$ cat config.mk
export PLATFORM = asap7
export DESIGN_NAME = cam_pattern_gen_flat
export DESIGN_NICKNAME = d
export VERILOG_FILES = /design/src/rtl/cam_pattern_gen_if.sv /design/src/rtl/cam_pattern_gen.sv /design/src/flat_wrapper.sv
export SDC_FILE = /design/constraint.sdc
export NUM_CORES = 1
export LEC_CHECK = 0
export BUFFER_PORTS_ARGS = -buffer_cell BUFx2_ASAP7_75t_R
export CAP_MARGIN = 20
export CORE_MARGIN = 1.5
export CORE_UTILIZATION = 60
export CORNER = TC
export DETAILED_ROUTE_END_ITERATION = 16
export GPL_TIMING_DRIVEN = 0
export PLACE_DENSITY = 0.82
export SETUP_SLACK_MARGIN = 20.0
export SLEW_MARGIN = 0
export SYNTH_ARGS = -nofsm -noshare
export SYNTH_HDL_FRONTEND = slang
export SYNTH_SLANG_ARGS = --single-unit
$ cat constraint.sdc
# times in ps, capacitances in fF
create_clock -name clk -period 808 [get_ports clk]
set_clock_uncertainty 20 [all_clocks]
set_input_delay 40.4 -clock clk [delete_from_list [all_inputs] [get_ports clk]]
set_output_delay 40.4 -clock clk [all_outputs]
set_load 1 [all_outputs]
$ cat src/rtl/cam_pattern_gen_if.sv
// Camera-side signal bundle for cam_pattern_gen: run controls in, sensor-style
// VSYNC/HREF/DATA plus frame status out.
interface cam_pattern_gen_if;
  logic       enable;
  logic [1:0] pattern_sel;
  logic       cam_vsync;
  logic       cam_href;
  logic [7:0] cam_d;
  logic       frame_done;
  logic [7:0] frame_count;
  logic       busy;

  modport master (
    input  enable, pattern_sel,
    output cam_vsync, cam_href, cam_d, frame_done, frame_count, busy
  );

  modport slave (
    output enable, pattern_sel,
    input  cam_vsync, cam_href, cam_d, frame_done, frame_count, busy
  );
endinterface

$ cat src/rtl/cam_pattern_gen.sv
// Synthetic camera source: sensor-style frame timing with run-time selectable
// test patterns. Define CAMGEN_LFSR_EN to turn pattern 3 into an LFSR stream.
module cam_pattern_gen #(
  parameter int unsigned H_ACTIVE = 160,
  parameter int unsigned H_BLANK  = 40,
  parameter int unsigned V_SYNC   = 3,
  parameter int unsigned V_BACK   = 10,
  parameter int unsigned V_ACTIVE = 120,
  parameter int unsigned V_FRONT  = 2
) (
  input  logic                  clk,
  input  logic                  reset,
  cam_pattern_gen_if.master     bus
);

  localparam int unsigned H_TOTAL    = H_ACTIVE + H_BLANK;
  localparam logic [11:0] H_LAST     = 12'(H_TOTAL - 1);
  localparam logic [11:0] H_ACT      = 12'(H_ACTIVE);
  localparam logic [11:0] SYNC_LAST  = 12'(V_SYNC - 1);
  localparam logic [11:0] BACK_LAST  = 12'(V_BACK - 1);
  localparam logic [11:0] ACT_LAST   = 12'(V_ACTIVE - 1);
  localparam logic [11:0] FRONT_LAST = 12'(V_FRONT - 1);
  localparam bit          HAS_BACK   = (V_BACK != 0);

  typedef enum logic [2:0] {
    IDLE,
    SYNC,
    BACK,
    ACTIVE,
    FRONT
  } state_t;

  state_t      state_q, state_d;
  logic [11:0] hcnt_q, hcnt_d;
  logic [11:0] vcnt_q, vcnt_d;
  logic [1:0]  psel_q, psel_d;
  logic        vsync_q, vsync_d;
  logic        href_q, href_d;
  logic [7:0]  camd_q, camd_d;
  logic        done_q, done_d;
  logic [7:0]  fcnt_q, fcnt_d;
  logic        busy_q, busy_d;

  logic        line_end;
  logic        last_line;
  logic        advance;
  logic        start;

`ifdef CAMGEN_LFSR_EN
  logic [7:0]  lfsr_q, lfsr_d;
`endif

  always_ff @(posedge clk) begin
    if (reset) begin
      state_q <= IDLE;
      hcnt_q  <= '0;
      vcnt_q  <= '0;
      psel_q  <= '0;
      vsync_q <= 1'b0;
      href_q  <= 1'b0;
      camd_q  <= '0;
      done_q  <= 1'b0;
      fcnt_q  <= '0;
      busy_q  <= 1'b0;
`ifdef CAMGEN_LFSR_EN
      lfsr_q  <= 8'h01;
`endif
    end else begin
      state_q <= state_d;
      hcnt_q  <= hcnt_d;
      vcnt_q  <= vcnt_d;
      psel_q  <= psel_d;
      vsync_q <= vsync_d;
      href_q  <= href_d;
      camd_q  <= camd_d;
      done_q  <= done_d;
      fcnt_q  <= fcnt_d;
      busy_q  <= busy_d;
`ifdef CAMGEN_LFSR_EN
      lfsr_q  <= lfsr_d;
`endif
    end
  end

  // Next-state and counters; outputs below are derived from the *next* state so
  // that every registered output lines up with the state it describes.
  always_comb begin
    state_d   = state_q;
    hcnt_d    = hcnt_q;
    vcnt_d    = vcnt_q;
    start     = 1'b0;
    line_end  = (hcnt_q == H_LAST);

    case (state_q)
      SYNC:    last_line = (vcnt_q == SYNC_LAST);
      BACK:    last_line = (vcnt_q == BACK_LAST);
      ACTIVE:  last_line = (vcnt_q == ACT_LAST);
      FRONT:   last_line = (vcnt_q == FRONT_LAST);
      default: last_line = 1'b0;
    endcase
    advance = line_end && last_line;

    if (state_q == IDLE) begin
      hcnt_d = '0;
      vcnt_d = '0;
    end else begin
      hcnt_d = line_end ? '0 : hcnt_q + 12'd1;
      if (advance) begin
        vcnt_d = '0;
      end else if (line_end) begin
        vcnt_d = vcnt_q + 12'd1;
      end
    end

    case (state_q)
      IDLE: begin
        if (bus.enable) begin
          state_d = SYNC;
          start   = 1'b1;
        end
      end
      SYNC: begin
        if (advance) state_d = HAS_BACK ? BACK : ACTIVE;
      end
      BACK: begin
        if (advance) state_d = ACTIVE;
      end
      ACTIVE: begin
        if (advance) state_d = FRONT;
      end
      FRONT: begin
        if (advance) begin
          if (bus.enable) begin
            state_d = SYNC;
            start   = 1'b1;
          end else begin
            state_d = IDLE;
          end
        end
      end
      default: state_d = IDLE;
    endcase

    psel_d = start ? bus.pattern_sel : psel_q;
  end

  always_comb begin
    vsync_d = (state_d == SYNC);
    href_d  = (state_d == ACTIVE) && (hcnt_d < H_ACT);
    busy_d  = (state_d != IDLE);
    done_d  = (state_d == FRONT) && (hcnt_d == H_LAST) && (vcnt_d == FRONT_LAST);
    fcnt_d  = done_d ? fcnt_q + 8'd1 : fcnt_q;

    camd_d  = '0;
    if (href_d) begin
      case (psel_q)
        2'd0:    camd_d = hcnt_d[7:0];
        2'd1:    camd_d = vcnt_d[7:0];
        2'd2:    camd_d = (hcnt_d[3] ^ vcnt_d[3]) ? 8'hFF : 8'h00;
`ifdef CAMGEN_LFSR_EN
        default: camd_d = lfsr_q;
`else
        default: camd_d = fcnt_q;
`endif
      endcase
    end
  end

`ifdef CAMGEN_LFSR_EN
  // x^8+x^6+x^5+x^4+1, shifted left; only steps on bytes actually emitted.
  always_comb begin
    lfsr_d = lfsr_q;
    if (start) begin
      lfsr_d = 8'h01;
    end else if (href_d) begin
      lfsr_d = {lfsr_q[6:0], lfsr_q[7] ^ lfsr_q[5] ^ lfsr_q[4] ^ lfsr_q[3]};
    end
  end
`endif

  assign bus.cam_vsync   = vsync_q;
  assign bus.cam_href    = href_q;
  assign bus.cam_d       = camd_q;
  assign bus.frame_done  = done_q;
  assign bus.frame_count = fcnt_q;
  assign bus.busy        = busy_q;

endmodule

$ cat src/flat_wrapper.sv
// flat-port wrapper written by rule: the top's interface ports become plain ports
module cam_pattern_gen_flat 
#(
  parameter int unsigned H_ACTIVE = 160,
  parameter int unsigned H_BLANK  = 40,
  parameter int unsigned V_SYNC   = 3,
  parameter int unsigned V_BACK   = 10,
  parameter int unsigned V_ACTIVE = 120,
  parameter int unsigned V_FRONT  = 2
)
  (clk, reset, bus_enable, bus_pattern_sel, bus_cam_vsync, bus_cam_href, bus_cam_d, bus_frame_done, bus_frame_count, bus_busy);
  cam_pattern_gen_if bus_i ();
  input  logic clk;
  input  logic reset;
  input wire logic [$bits(bus_i.enable)-1:0] bus_enable;
  input wire logic [$bits(bus_i.pattern_sel)-1:0] bus_pattern_sel;
  output wire logic [$bits(bus_i.cam_vsync)-1:0] bus_cam_vsync;
  output wire logic [$bits(bus_i.cam_href)-1:0] bus_cam_href;
  output wire logic [$bits(bus_i.cam_d)-1:0] bus_cam_d;
  output wire logic [$bits(bus_i.frame_done)-1:0] bus_frame_done;
  output wire logic [$bits(bus_i.frame_count)-1:0] bus_frame_count;
  output wire logic [$bits(bus_i.busy)-1:0] bus_busy;
  assign bus_i.enable = bus_enable;
  assign bus_i.pattern_sel = bus_pattern_sel;
  assign bus_cam_vsync = bus_i.cam_vsync;
  assign bus_cam_href = bus_i.cam_href;
  assign bus_cam_d = bus_i.cam_d;
  assign bus_frame_done = bus_i.frame_done;
  assign bus_frame_count = bus_i.frame_count;
  assign bus_busy = bus_i.busy;
  cam_pattern_gen #(.H_ACTIVE(H_ACTIVE), .H_BLANK(H_BLANK), .V_SYNC(V_SYNC), .V_BACK(V_BACK), .V_ACTIVE(V_ACTIVE), .V_FRONT(V_FRONT)) u_core (.clk(clk), .reset(reset), .bus(bus_i));
endmodule
Word level (Yosys, flattened, before mapping) --
Cells that the tools add are included.
Cells by class: order comparisons 1, mux-type cells 18, bitwise logic cells 2, reductions and logical operators 8, $add $sub $neg 3, equal/unequal tests 16
Operators with widths (count):
- 12-bit 2-to-1 mux | 5
- 12-bit by 1-bit adder with 12-bit output (second input constant) | 2
- 12-bit by 1-bit == test with 1-bit output (second input constant) | 2
- 12-bit by 8-bit == test with 1-bit output (second input constant) | 2
- 8-bit one-hot mux with 3 select lines | 1
- 3-bit 2-to-1 mux | 5
- 3-bit one-hot mux with 5 select lines | 1
- 12-bit by 2-bit == test with 1-bit output (second input constant) | 1
- 12-bit by 4-bit == test with 1-bit output (second input constant) | 1
- 12-bit by 7-bit == test with 1-bit output (second input constant) | 1
- 12-bit by 8-bit less-than comparator with 1-bit output (second input constant) | 1
- 3-bit by 2-bit == test with 1-bit output (second input constant) | 3
- 8-bit by 1-bit adder with 8-bit output (second input constant) | 1
- 8-bit 2-to-1 mux | 1
- 3-bit by 1-bit == test with 1-bit output (second input constant) | 2
- 3-bit == test (second input constant) | 2
- 1-bit logical AND | 4
- 1-bit one-hot mux with 4 select lines | 1
- 3-bit logical NOT | 1
- 1-bit 2-to-1 mux | 3
- 3-bit nonzero test | 1
- 2-bit by 1-bit == test with 1-bit output (second input constant) | 1
- 2-bit == test (second input constant) | 1
- 2-bit logical NOT | 1
- other kinds (4) | 4
Storage, ports and cells: flip-flop bits (word level) 49, bits of input ports 5

Depth between registers and ports, before layout --
Gate-level depths: netlist (run 1).
depth in word-level cells 9, mapped depth 12

Worst setup path before layout (run 1) --
OpenSTA, ideal clock, no wires.
path kind register to register, from register u_core.hcnt_q[1], to register u_core.fcnt_q[1] (netlist: u_core.bus.frame_count[1]), setup slack 333.0 ps, setup time 20.6 ps, data arrival time 434.4 ps, cell stages (with the launch flop) 12, buffers on the path 2, path through DFFHQNx1 -> OR3x1 -> OR5x1 -> BUFx3 -> OR5x1 -> XOR2x2 -> AO21x1 -> AO221x1 -> OR5x1 -> BUFx6f -> OR4x1 -> NAND2x1
Between the ends: longest elaborated chain between the ends 7, elaborated cells on any way between the ends 18, those cells by class add/sub: 1; eq/ne: 4; mux: 10; reduce/logical: 3
RTL lines:
- start, declared | line cam_pattern_gen.sv:34 | logic [11:0] hcnt_q, hcnt_d;
- start signal, assigned | line cam_pattern_gen.sv:70 | hcnt_q <= hcnt_d;
- parallel branches: the longest is 6 deep, another holds 12-bit by 1-bit adder with 12-bit output
- 1-bit logical AND (*) | line cam_pattern_gen.sv:151 | done_d = (state_d == FRONT) && (hcnt_d == H_LAST) && (vcnt_d == FRONT_LAST);
- end signal, assigned | line cam_pattern_gen.sv:77 | fcnt_q <= fcnt_d;
- end, declared | line cam_pattern_gen.sv:41 | logic [7:0] fcnt_q, fcnt_d;
Mark *: on every way between the ends. A chain may end at the register's enable or synchronous reset.

Worst setup path in the final report (run 1) --
from register u_core.hcnt_q[5], to register u_core.fcnt_q[1] (netlist: u_core.bus.frame_count[1])
Same word-level chain as after synthesis.

==> metrics, run 1 <==
status finished clean; Non-Filler Instances 436; Via Count 3073; worst path arrival time 545 ps; RSZ-0062 raised after global routing false; share of layout cells above drive strength 1 0.3245; Final Critical Period 519.9 ps; xor and xnor area share after synthesis 0.05749; setup TNS 0 ps; Peak VDD IR 730.7 µV; placed wire-length estimate 619.1 µm; post-CTS sizing 0; Tot Pwr 121.9 µW; Tcrit/Tclk final 0.6434; setup slack, reg-to-reg 288 ps; main combinational cell family by area after synthesis simple AND/OR/NAND/NOR gates; syn_nets 345; Max Cap Viol 0; # hold bufs at CTS 4; # DRC 0; Routability Congestion 0.5593; Netlist cell types 32; simple-gate share of the synthesized area 0.3397; Critical Path RT 833 ps; final worst setup slack 288.1 ps; Crit. End Element flip-flop; fin. max-slew vios 0; vias in the first global route 2710; FP Rows 30; Global Route Usage Sum 0.07711; Hold Path Depth 4; hold path start reset; CTS tree done; Post-Syn Instances 340; die width 11.35 µm; worst path cell trace AND4x1 > AND5x1 > NAND2x1 > AND3x1 > OR4x1 > AO221x1 > OR5x1 > BUFx6f > OR4x1 > NAND2x1; initial core utilization 0.6212; synthesized flop and latch total 49; Post-DRT Antenna Nets 0; First-pass DRT Iterations 3; grt total ovfl 0; critical path peak fanout 10; RR Startpoint u_core.hcnt_q[5]; design area 46.44 µm²; Synth area leader DFFHQNx1; Reg clk slew, reported paths 45 ps; Slew @ Worst Pin 68.85 ps; delay of the slowest critical-path stage 81 ps; setup-violating endpoint count in the final report 0; mean post-synth cell area 0.1231 µm²; CTS buffer count 5; Power Density 2625 mW/mm²; largest net degree at the start of global routing 15; fraction of the mapped netlist area in adder cells 0; final WL 801 µm; synth warn 1; clock latency on the worst-skew pair 57 ps; DR vias/cell 7.048; Post-CTS Setup Repair Bufs 0; core area 67.36 µm²; post-placement cell count 424; final hold violation count 0; share of the synthesized area in the top cell type 0.3415; Critical-path top delay cell DFFHQNx1; Hold Path End u_core.bus.frame_count[2]; startpoint types flip-flop; H-Tree Depth 2; synthesis-to-layout area growth 10.97%; f_max 1924 MHz; DR WL/cell 1.837 µm; Root Driver BUFx2; Rel. slew slack 0.7848; Top Ports 25; area post-placement 45.34 µm²; Reg-to-Reg End u_core.bus.frame_count[1]; Synth area leaders DFFHQNx1 (34%), AND3x1 (6.3%), NAND2x1 (4.6%); ANT cells 0; worst min path class in -> reg; post-synthesis compound-gate area fraction 0.1798; leakage 44.97 nW; input/output buffers 24; CP Class reg -> reg; first-pass GRT wire length 1278 µm; Cell Area, Synth 41.85 µm²; final net count 380; die area 128.8 µm²; Reg2Reg Depth 10; DRT iter0 DRCs 90; clk buf depth 2; Placement Setup Slack 294.5 ps; sequential-to-total area share from yosys stat 0.3415; Die Y 11.35 µm; CTS sink cnt 49
[metrics by stage]
step | hold slack [ps] | util
floorplan | 16.54 | -
global placement | 45.65 | 0.6732
detailed placement | 46.24 | 0.6732
CTS | 3.208 | 0.6894
global route | 0.9778 | 0.6894
finish | 5.087 | 0.6894
[routing by layer]
| metal | global-route usage | vias to the layer above | wire length, µm |
|---|---|---|---|
| M3 | 0.1542 | 173 | 390 |
| M5 | 0.009901 | 0 | 6 |
| M2 | 0.1870 | 1642 | 326 |
| M7 | 0 | - | 0 |
| M1 | - | 1251 | - |
| M6 | 0 | 0 | 0 |
| M4 | 0.02139 | 7 | 77 |
[cells in the mapped netlist, drive strengths merged]
cell type  instances
AND3              30
XOR2               6
AO21              19
OR5                9
BUF               19
NOR2              19
OAI21             10
AOI21              6
OAI22              1
OA211              9
DFFHQN            49
AND2              18
NOR3               3
AO32               1
OR2                9
XNOR2              9
NAND2             22
AND4               7
AO33               1
AO31               1
NAND3              2
AND5               4
OR4               11
OA21              13
AO221              4
OR3               17
AOI211             1
INV               39
OA31               1
[how the worst max path moves through the flow]
stage | startpoint | to | depth (start not counted)
6_report | u_core.hcnt_q[5] | u_core.bus.frame_count[1] | 10
5_1_grt | u_core.hcnt_q[5] | u_core.bus.frame_count[1] | 10
4_1_cts | u_core.hcnt_q[5] | u_core.bus.frame_count[1] | 10
3_5_place_dp | u_core.hcnt_q[5] | u_core.bus.frame_count[1] | 10
3_3_place_gp | u_core.hcnt_q[5] | u_core.bus.frame_count[2] | 10
2_1_floorplan | u_core.hcnt_q[1] | u_core.bus.frame_count[1] | 11
[worst max-delay path: cells and delay by family (launching register included)]
| kind | cells | cell delay [ps] |
|---|---|---|
| flops | 1 | 81 |
| simple gates | 8 | 336 |
| compound gates | 1 | 33 |
| buf+inv | 1 | 33 |
[cell families (layout without fill, tap and decap cells)]
logic type | after synthesis | in the layout
flops | 49 | 49
simple gates | 151 | 151
xor+xnor | 15 | 15
compound gates | 67 | 67
buf+inv | 58 | 94
[state kept, by name (all words and copies together), names as in the netlist, 2 cells and up]
signal,count
u_core.psel_q,2
u_core.bus.cam_d,8
u_core.hcnt_q,12
u_core.bus.frame_count,8
u_core.vcnt_q,12
u_core.state_q,3
[placed cells by master, fill, tap and decap left out, drive strengths merged, types with 2 or more instances in the layout]
cell type	synthesis	routed
BUF	19	55
XOR2	6	6
XNOR2	9	9
AND2	18	18
AO221	4	4
OR2	9	9
NAND3	2	2
OR3	17	17
AO21	19	19
AND5	4	4
DFFHQN	49	49
AND3	30	30
INV	39	39
NOR3	3	3
AOI21	6	6
OA21	13	13
AND4	7	7
OA211	9	9
NAND2	22	22
NOR2	19	19
OAI21	10	10
OR5	9	9
OR4	11	11
[final cells by class]
cell class,instances,area (µm²)
timing repair buffer,28,2.041
tap,60,1.750
multi-input combinational,233,24.14
fill,379,20.92
inverter,39,1.706
clock buffer,8,0.8019
buffer,19,1.706
sequential,49,14.29
[where the power goes]
group | switching [mW] | internal, mW
Clock | 0.0225 | 0.0160
Combinational | 0.00644 | 0.00468
Sequential | 0.000564 | 0.0717
Note: power is estimated with default switching activity, not from simulation.
==> run 2: changes to the inputs <==
--- a/config.mk
+++ b/config.mk
@@ -8,11 +8,11 @@
 export BUFFER_PORTS_ARGS = -buffer_cell BUFx2_ASAP7_75t_R
 export CAP_MARGIN = 20
 export CORE_MARGIN = 1.5
-export CORE_UTILIZATION = 60
+export CORE_UTILIZATION = 54
 export CORNER = TC
 export DETAILED_ROUTE_END_ITERATION = 16
 export GPL_TIMING_DRIVEN = 0
-export PLACE_DENSITY = 0.82
+export PLACE_DENSITY = 0.79
 export SETUP_SLACK_MARGIN = 20.0
 export SLEW_MARGIN = 0
 export SYNTH_ARGS = -nofsm -noshare
==> constraint.sdc (replaced) <==
# times in ps, capacitances in fF
create_clock -name clk -period 430 [get_ports clk]
set_clock_uncertainty 20 [all_clocks]
set_input_delay 21.5 -clock clk [delete_from_list [all_inputs] [get_ports clk]]
set_output_delay 21.5 -clock clk [all_outputs]
set_load 1 [all_outputs]
==> run 2 against run 1 <==
Effect of this change:
- critical endpoint is now u_core.bus.frame_count[3]
- cell area rose by 5.2%
- critical path type unchanged
- the flow now finishes with violations (negative setup slack)
- routed wire length increased by 6.9%
- first-iteration DRC count grew 1.1%
- non-clock buffer count is 20 higher
==> metrics, run 2 (synthesis results as in run 1) <==
area post-placement 45.81 µm² (+1.0%); DRT iter0 DRCs 91 (+1.1%); worst min path class in -> reg; Worst Setup SP u_core.hcnt_q[6]; core area 75.58 µm² (+12%); CP Class reg -> reg; H-Tree Depth 2 (unchanged); status complete, but fails checks; Tcrit/Tclk final 1.130 (+0.4862); RSZ-0062 raised after global routing true; Max Cap Viol 0 (unchanged); design area 48.87 µm² (+5.2%); critical path peak fanout 5 (-5); Crit. End Element flip-flop; most frequent cells in the layout BUFx2 (53), DFFHQNx1 (49), INVx1 (37), AND3x1 (29), NAND2x1 (22); Via Count 3292 (+7.1%); crit path capture u_core.bus.frame_count[3]; setup-violating endpoint count in the final report 9 (+9); initial core utilization 0.5536 (-0.06758); worst path arrival time 516 ps (-29 ps); final worst setup slack -55.72 ps (-343.8 ps); Global Route Usage Sum 0.07535 (-0.001763); Reg-to-Reg End u_core.bus.frame_count[3]; switching part of the total 0.2663 (+0.02435); Top Ports 25 (unchanged); grt total ovfl 0 (unchanged); Die Y 11.80 µm (+4.0%); fin. max-slew vios 0 (unchanged); die area 139.3 µm² (+8.1%); Power Density 4489 mW/mm² (+71%); input/output buffers 24 (unchanged); vias in the first global route 2966 (+9.4%); Post-DRT Antenna Nets 0 (unchanged); Rel. slew slack 0.7862 (+0.001316); Final Critical Period 485.7 ps (-34.16 ps); RR Startpoint u_core.hcnt_q[6]; CTS sink cnt 49 (unchanged); commonest non-fill, non-tap cell in the layout BUFx2; leakage 49.07 nW (+9.1%); final hold violation count 0 (unchanged); Slew @ Worst Pin 68.43 ps (-0.4210 ps); FP Rows 32 (+6.7%); CTS buffer count 5 (unchanged); # DRC 0 (unchanged); final WL 856 µm (+6.9%); Internal Power 160.9 µW (+74%); clock latency on the worst-skew pair 59 ps (+2 ps); CTS tree done; clk buf depth 2 (unchanged); Routability Congestion 0.5798 (+3.7%); Reg2Reg Depth 11 (+1); Critical Path RT 460 ps (-373 ps); fillers 412 (+8.7%); setup slack, reg-to-reg -56 ps (-344 ps); sw power 58.42 µW (+98%); f_max 2059 MHz (+7.0%); placed wire-length estimate 616.6 µm (-0.40%); startpoint types flip-flop; Root Driver BUFx2; ANT cells 0 (unchanged); largest net degree at the start of global routing 16 (+1); Clock power frac 0.279 (-0.037); synthesis-to-layout area growth 16.79%; Sequential Area 14.29 µm² (unchanged); top flop regs u_core.hcnt_q x12, u_core.vcnt_q x12; share of layout cells above drive strength 1 0.3753 (+0.05085); Reg clk slew, reported paths 46 ps (about the same); Peak VDD IR 1257 µV (+72%); Combinational Power Share 0.102 (+0.011); DR vias/cell 7.141 (+1.3%); multi-input logic area 24.87 µm² (+3.0%); DR WL/cell 1.857 µm (+1.1%); final net count 401 (+5.5%); sequential share of power 0.619 (+0.026); failing checks negative setup slack; First-pass DRT Iterations 2 (-1); first-pass GRT wire length 1387 µm (+8.5%); die width 11.80 µm (+4.0%); Min Hold Slack 2.229 ps (-2.858 ps); Tot Pwr 219.4 µW (+80%)
run 2: cell count changes in the layout (fill, tap and decap cells not counted), moves of 2 or more:
cell,before,now
BUFx4f,4,1
BUFx6f,3,5
AND5x2,0,3
INVx2,0,2
BUFx3,1,14
AND5x1,4,2
INVx1,39,37
BUFx2,46,53
run 2: per-stage QoR:
stage	setup slack, ps	setup TNS [ps]	cells	utilization
2_1_floorplan	-39.31	-214.2	340	-
3_3_place_gp	-64.83	-514.7	428	0.6061
3_5_place_dp	-67.78	-555.4	428	0.6061
4_1_cts	-51.55	-364.7	461	0.6456
5_1_grt	-64.77	-475.0	461	0.6466
6_report	-55.72	-396.8	461	0.6466
run 2: layout make-up:
type	instances	area share
Multi-Input combinational cell	234	0.5089
Sequential cell	49	0.2924
Timing Repair Buffer	48	0.07578
Tap cell	64	0.03819
Buffer	19	0.03669
Inverter	39	0.03550
Clock buffer	6	0.008950
Clock inverter	2	0.003580
run 2: worst max-delay path: stages (launching register included):
cell	delay, ps
DFFHQNx1	80
OR2x2	32
OR5x1	44
BUFx6f	21
OR5x1	52
XOR2x2	33
AO21x1	21
AO221x1	31
OR5x1	57
BUFx6f	30
OR4x1	40
NAND2x1	12
run 2: what timing repair did:
item	in CTS	in global routing
resized for setup	4	4
cloned	2	0
endpoints found under the hold margin	12	0
endpoints found under the setup margin	18	17
hold buffers	9	0
setup buffers	14	0
pin swaps	11	4
run 2: per-layer routing:
| metal | up-vias | track usage | wire length [µm] | share of wire |
|---|---|---|---|---|
| M6 | 0 | 0 | 0 | 0 |
| M4 | 26 | 0.01331 | 82 | 0.096 |
| M2 | 1725 | 0.1815 | 335 | 0.39 |
| M5 | 0 | 0.01222 | 15 | 0.018 |
| M7 | - | 0 | 0 | 0 |
| M1 | 1297 | - | - | - |
| M3 | 244 | 0.1562 | 423 | 0.49 |
run 2: worst min path at each step:
| stage | slack (ps) | to | cells past startpoint | from |
|---|---|---|---|---|
| 2_1_floorplan | -2 | u_core.state_q[2] | 1 | reset |
| 3_3_place_gp | 30 | u_core.state_q[2] | 2 | reset |
| 3_5_place_dp | 30 | u_core.state_q[2] | 2 | reset |
| 4_1_cts | 2 | u_core.psel_q[0] | 4 | bus_pattern_sel[0] |
| 5_1_grt | 0.7 | u_core.psel_q[0] | 4 | bus_pattern_sel[0] |
| 6_report | 2 | u_core.psel_q[1] | 4 | bus_pattern_sel[1] |
run 2: power groups by stage:
stage | Combinational, mW | Sequential [mW] | Clock [mW]
global route | 0.0232 | 0.136 | 0.0652
global placement | 0.0202 | 0.142 | 0
floorplan | 0.0166 | 0.142 | 0
detailed placement | 0.0202 | 0.142 | 0
finish | 0.0223 | 0.136 | 0.0613
CTS | 0.0220 | 0.136 | 0.0616
==> run 3: changes to the inputs <==
--- a/config.mk
+++ b/config.mk
@@ -7,6 +7,7 @@
 export LEC_CHECK = 0
 export BUFFER_PORTS_ARGS = -buffer_cell BUFx2_ASAP7_75t_R
 export CAP_MARGIN = 20
+export CORE_ASPECT_RATIO = 0.7
 export CORE_MARGIN = 1.5
 export CORE_UTILIZATION = 54
 export CORNER = TC
@@ -14,6 +15,7 @@
 export GPL_TIMING_DRIVEN = 0
 export PLACE_DENSITY = 0.79
 export SETUP_SLACK_MARGIN = 20.0
+export SKIP_CTS_REPAIR_TIMING = 1
 export SLEW_MARGIN = 0
 export SYNTH_ARGS = -nofsm -noshare
 export SYNTH_HDL_FRONTEND = slang
==> run 3 against run 2 <==
Effect of this change:
- total power grew 22%
- critical path type unchanged
- first-iteration DRC count shrank 33%
- non-clock buffer count grew 5
- register-to-register slack lost 17 ps
- maximum frequency shrank 3.4%
- the flow still finishes with violations (negative setup slack)
- die area grew 0.62%
- cell area grew 2.0%
- largest cell class unchanged
- clock-buffer cell count grew 1
- core utilization grew 3.1 points
==> metrics, run 3 (synthesis results as in run 1) <==
status complete, but fails checks; failing checks negative setup slack; fillers 388 (-5.8%); Post-DRT Antenna Nets 0 (unchanged); vias in the first global route 2773 (-6.5%); CTS buffer count 5 (unchanged); H-Tree Depth 2 (unchanged); final worst setup slack -72.65 ps (-16.92 ps); CP Class reg -> reg; die width 13.52 µm (+15%); First-pass DRT Iterations 2 (unchanged); largest delay contributor family on the critical path simple AND/OR/NAND/NOR gates; input/output buffers 24 (unchanged); CTS tree done; largest net degree at the start of global routing 18 (+2); most frequent cells in the layout BUFx2 (55), DFFHQNx1 (48), INVx1 (38), AND3x1 (29), NAND2x1 (22); # DRC 0 (unchanged); Slew @ Worst Pin 66.17 ps (-2.259 ps); share of layout cells above drive strength 1 0.3831 (+0.007770); Max Cap Viol 0 (unchanged); top flop regs u_core.hcnt_q x12, u_core.vcnt_q x12; CTS sink cnt 49 (unchanged); worst path arrival time 529 ps (+13 ps); area post-placement 45.46 µm² (-0.76%); Root Driver BUFx2; Crit. End Element flip-flop; Die Y 10.37 µm (-12%); core area 73.54 µm² (-2.7%); Reg clk slew, reported paths 52 ps (+7 ps); clk buf depth 2 (unchanged); ANT cells 0 (unchanged); die area 140.1 µm² (+0.62%); design area 49.86 µm² (+2.0%); delay of the slowest critical-path stage 63 ps (-17 ps); initial core utilization 0.5690 (+0.01536); Final Core Density 0.6780 (+0.03143); Peak VDD IR 2427 µV (+93%); Top Ports 25 (unchanged); commonest non-fill, non-tap cell in the layout BUFx2; clock latency on the worst-skew pair 61 ps (+2 ps); DRT iter0 DRCs 61 (-33%); RSZ-0062 raised after global routing true; startpoint types flip-flop; synthesis-to-layout area growth 19.16%; Non-Filler Instances 454 (-1.5%); Routability Congestion 0.5519 (-4.8%); setup-violating endpoint count in the final report 10 (+1); final hold violation count 0 (unchanged); placed wire-length estimate 636.8 µm (+3.3%); Power Density 5388 mW/mm² (+20%); Final Critical Period 502.6 ps (+16.92 ps); Tot Pwr 268.7 µW (+22%); f_max 1989 MHz (-3.4%); CP bufs+invs 3 (+1); Via Count 3408 (+3.5%); DR WL/cell 2.022 µm (+8.9%); post-placement cell count 416 (-2.8%); final net count 406 (+1.2%); leakage 50.97 nW (+3.9%); final WL 918 µm (+7.2%); first-pass GRT wire length 1357 µm (-2.2%); FP Rows 26 (-19%); Tcrit/Tclk final 1.169 (+0.03935); critical path peak fanout 6 (+1); grt total ovfl 0 (unchanged); Rel. slew slack 0.7932 (+0.007060); worst path cell trace BUFx6f > OR3x1 > OR5x1 > BUFx6f > OR5x1 > XOR2x2 > AO21x1 > AO221x1 > OR5x1 > BUFx6f > OR4x1 > NAND2x1; Critical-path top delay cell DFFHQNx1; setup TNS -523.8 ps (-127.0 ps); DR vias/cell 7.507 (+5.1%); Critical Path RT 456 ps (-4 ps); Global Route Usage Sum 0.07255 (-0.002801); worst min path class in -> reg; fin. max-slew vios 0 (unchanged)
[run 3: changes by cell type in the layout (fill, tap and decap cells not counted), sizes merged]
cell and delta:
BUF +6, INV -2, CKINVDC +1
[run 3: power breakdown]
| group | switching (mW) | internal [mW] | leakage [nW] | total (mW) |
|---|---|---|---|---|
| clock | 0.0497 | 0.0602 | 1.95 | 0.110 |
| combinational | 0.0129 | 0.0100 | 38.2 | 0.0230 |
| sequential | 0.00108 | 0.135 | 10.8 | 0.136 |
[run 3: layer usage]
metal  track usage  wire length, µm
M2          0.1957              397
M4         0.02051              106
M7               0                0
M6               0                0
M3          0.1263              399
M5         0.01130               15
[run 3: worst register-to-register path: stages (launching register included)]
cell	delay, ps
DFFHQNx1	63
BUFx6f	24
OR3x1	33
OR5x1	44
BUFx6f	23
OR5x1	54
XOR2x2	33
AO21x1	22
AO221x1	30
OR5x1	56
BUFx6f	31
OR4x1	41
NAND2x1	13
[run 3: path summary, 6_finish.rpt]
path / from / end / cells after the start / slack [ps]
worst max-delay path: u_core.hcnt_q[0] / u_core.bus.frame_count[1] / 12 / -73
worst min-delay path: reset / u_core.bus.frame_count[5] / 5 / 15
worst max register to register: u_core.hcnt_q[0] / u_core.bus.frame_count[1] / 12 / -73
worst min register to register: u_core.bus.frame_count[5] / u_core.bus.frame_count[5] / 1 / 48
[run 3: area by class of cell]
class | count | area (µm²) | area share
multi-input cells | 234 | 24.87 | 0.4988
flip-flops and latches | 49 | 14.30 | 0.2868
repair buffers | 53 | 4.097 | 0.08216
plain buffers | 19 | 1.764 | 0.03538
inverters | 39 | 1.720 | 0.03450
well taps | 52 | 1.516 | 0.03041
clock buffers | 7 | 1.239 | 0.02485
clock inverters | 1 | 0.3499 | 0.007018
[run 3: metrics by stage]
| step | hold WS [ps] | worst slack [ps] |
|---|---|---|
| global route | 14.49 | -78.63 |
| floorplan | -2.364 | -39.31 |
| detailed placement | 29.09 | -67.61 |
| global placement | 30.02 | -67.01 |
| CTS | -43.78 | -77.58 |
| finish | 15.37 | -72.65 |
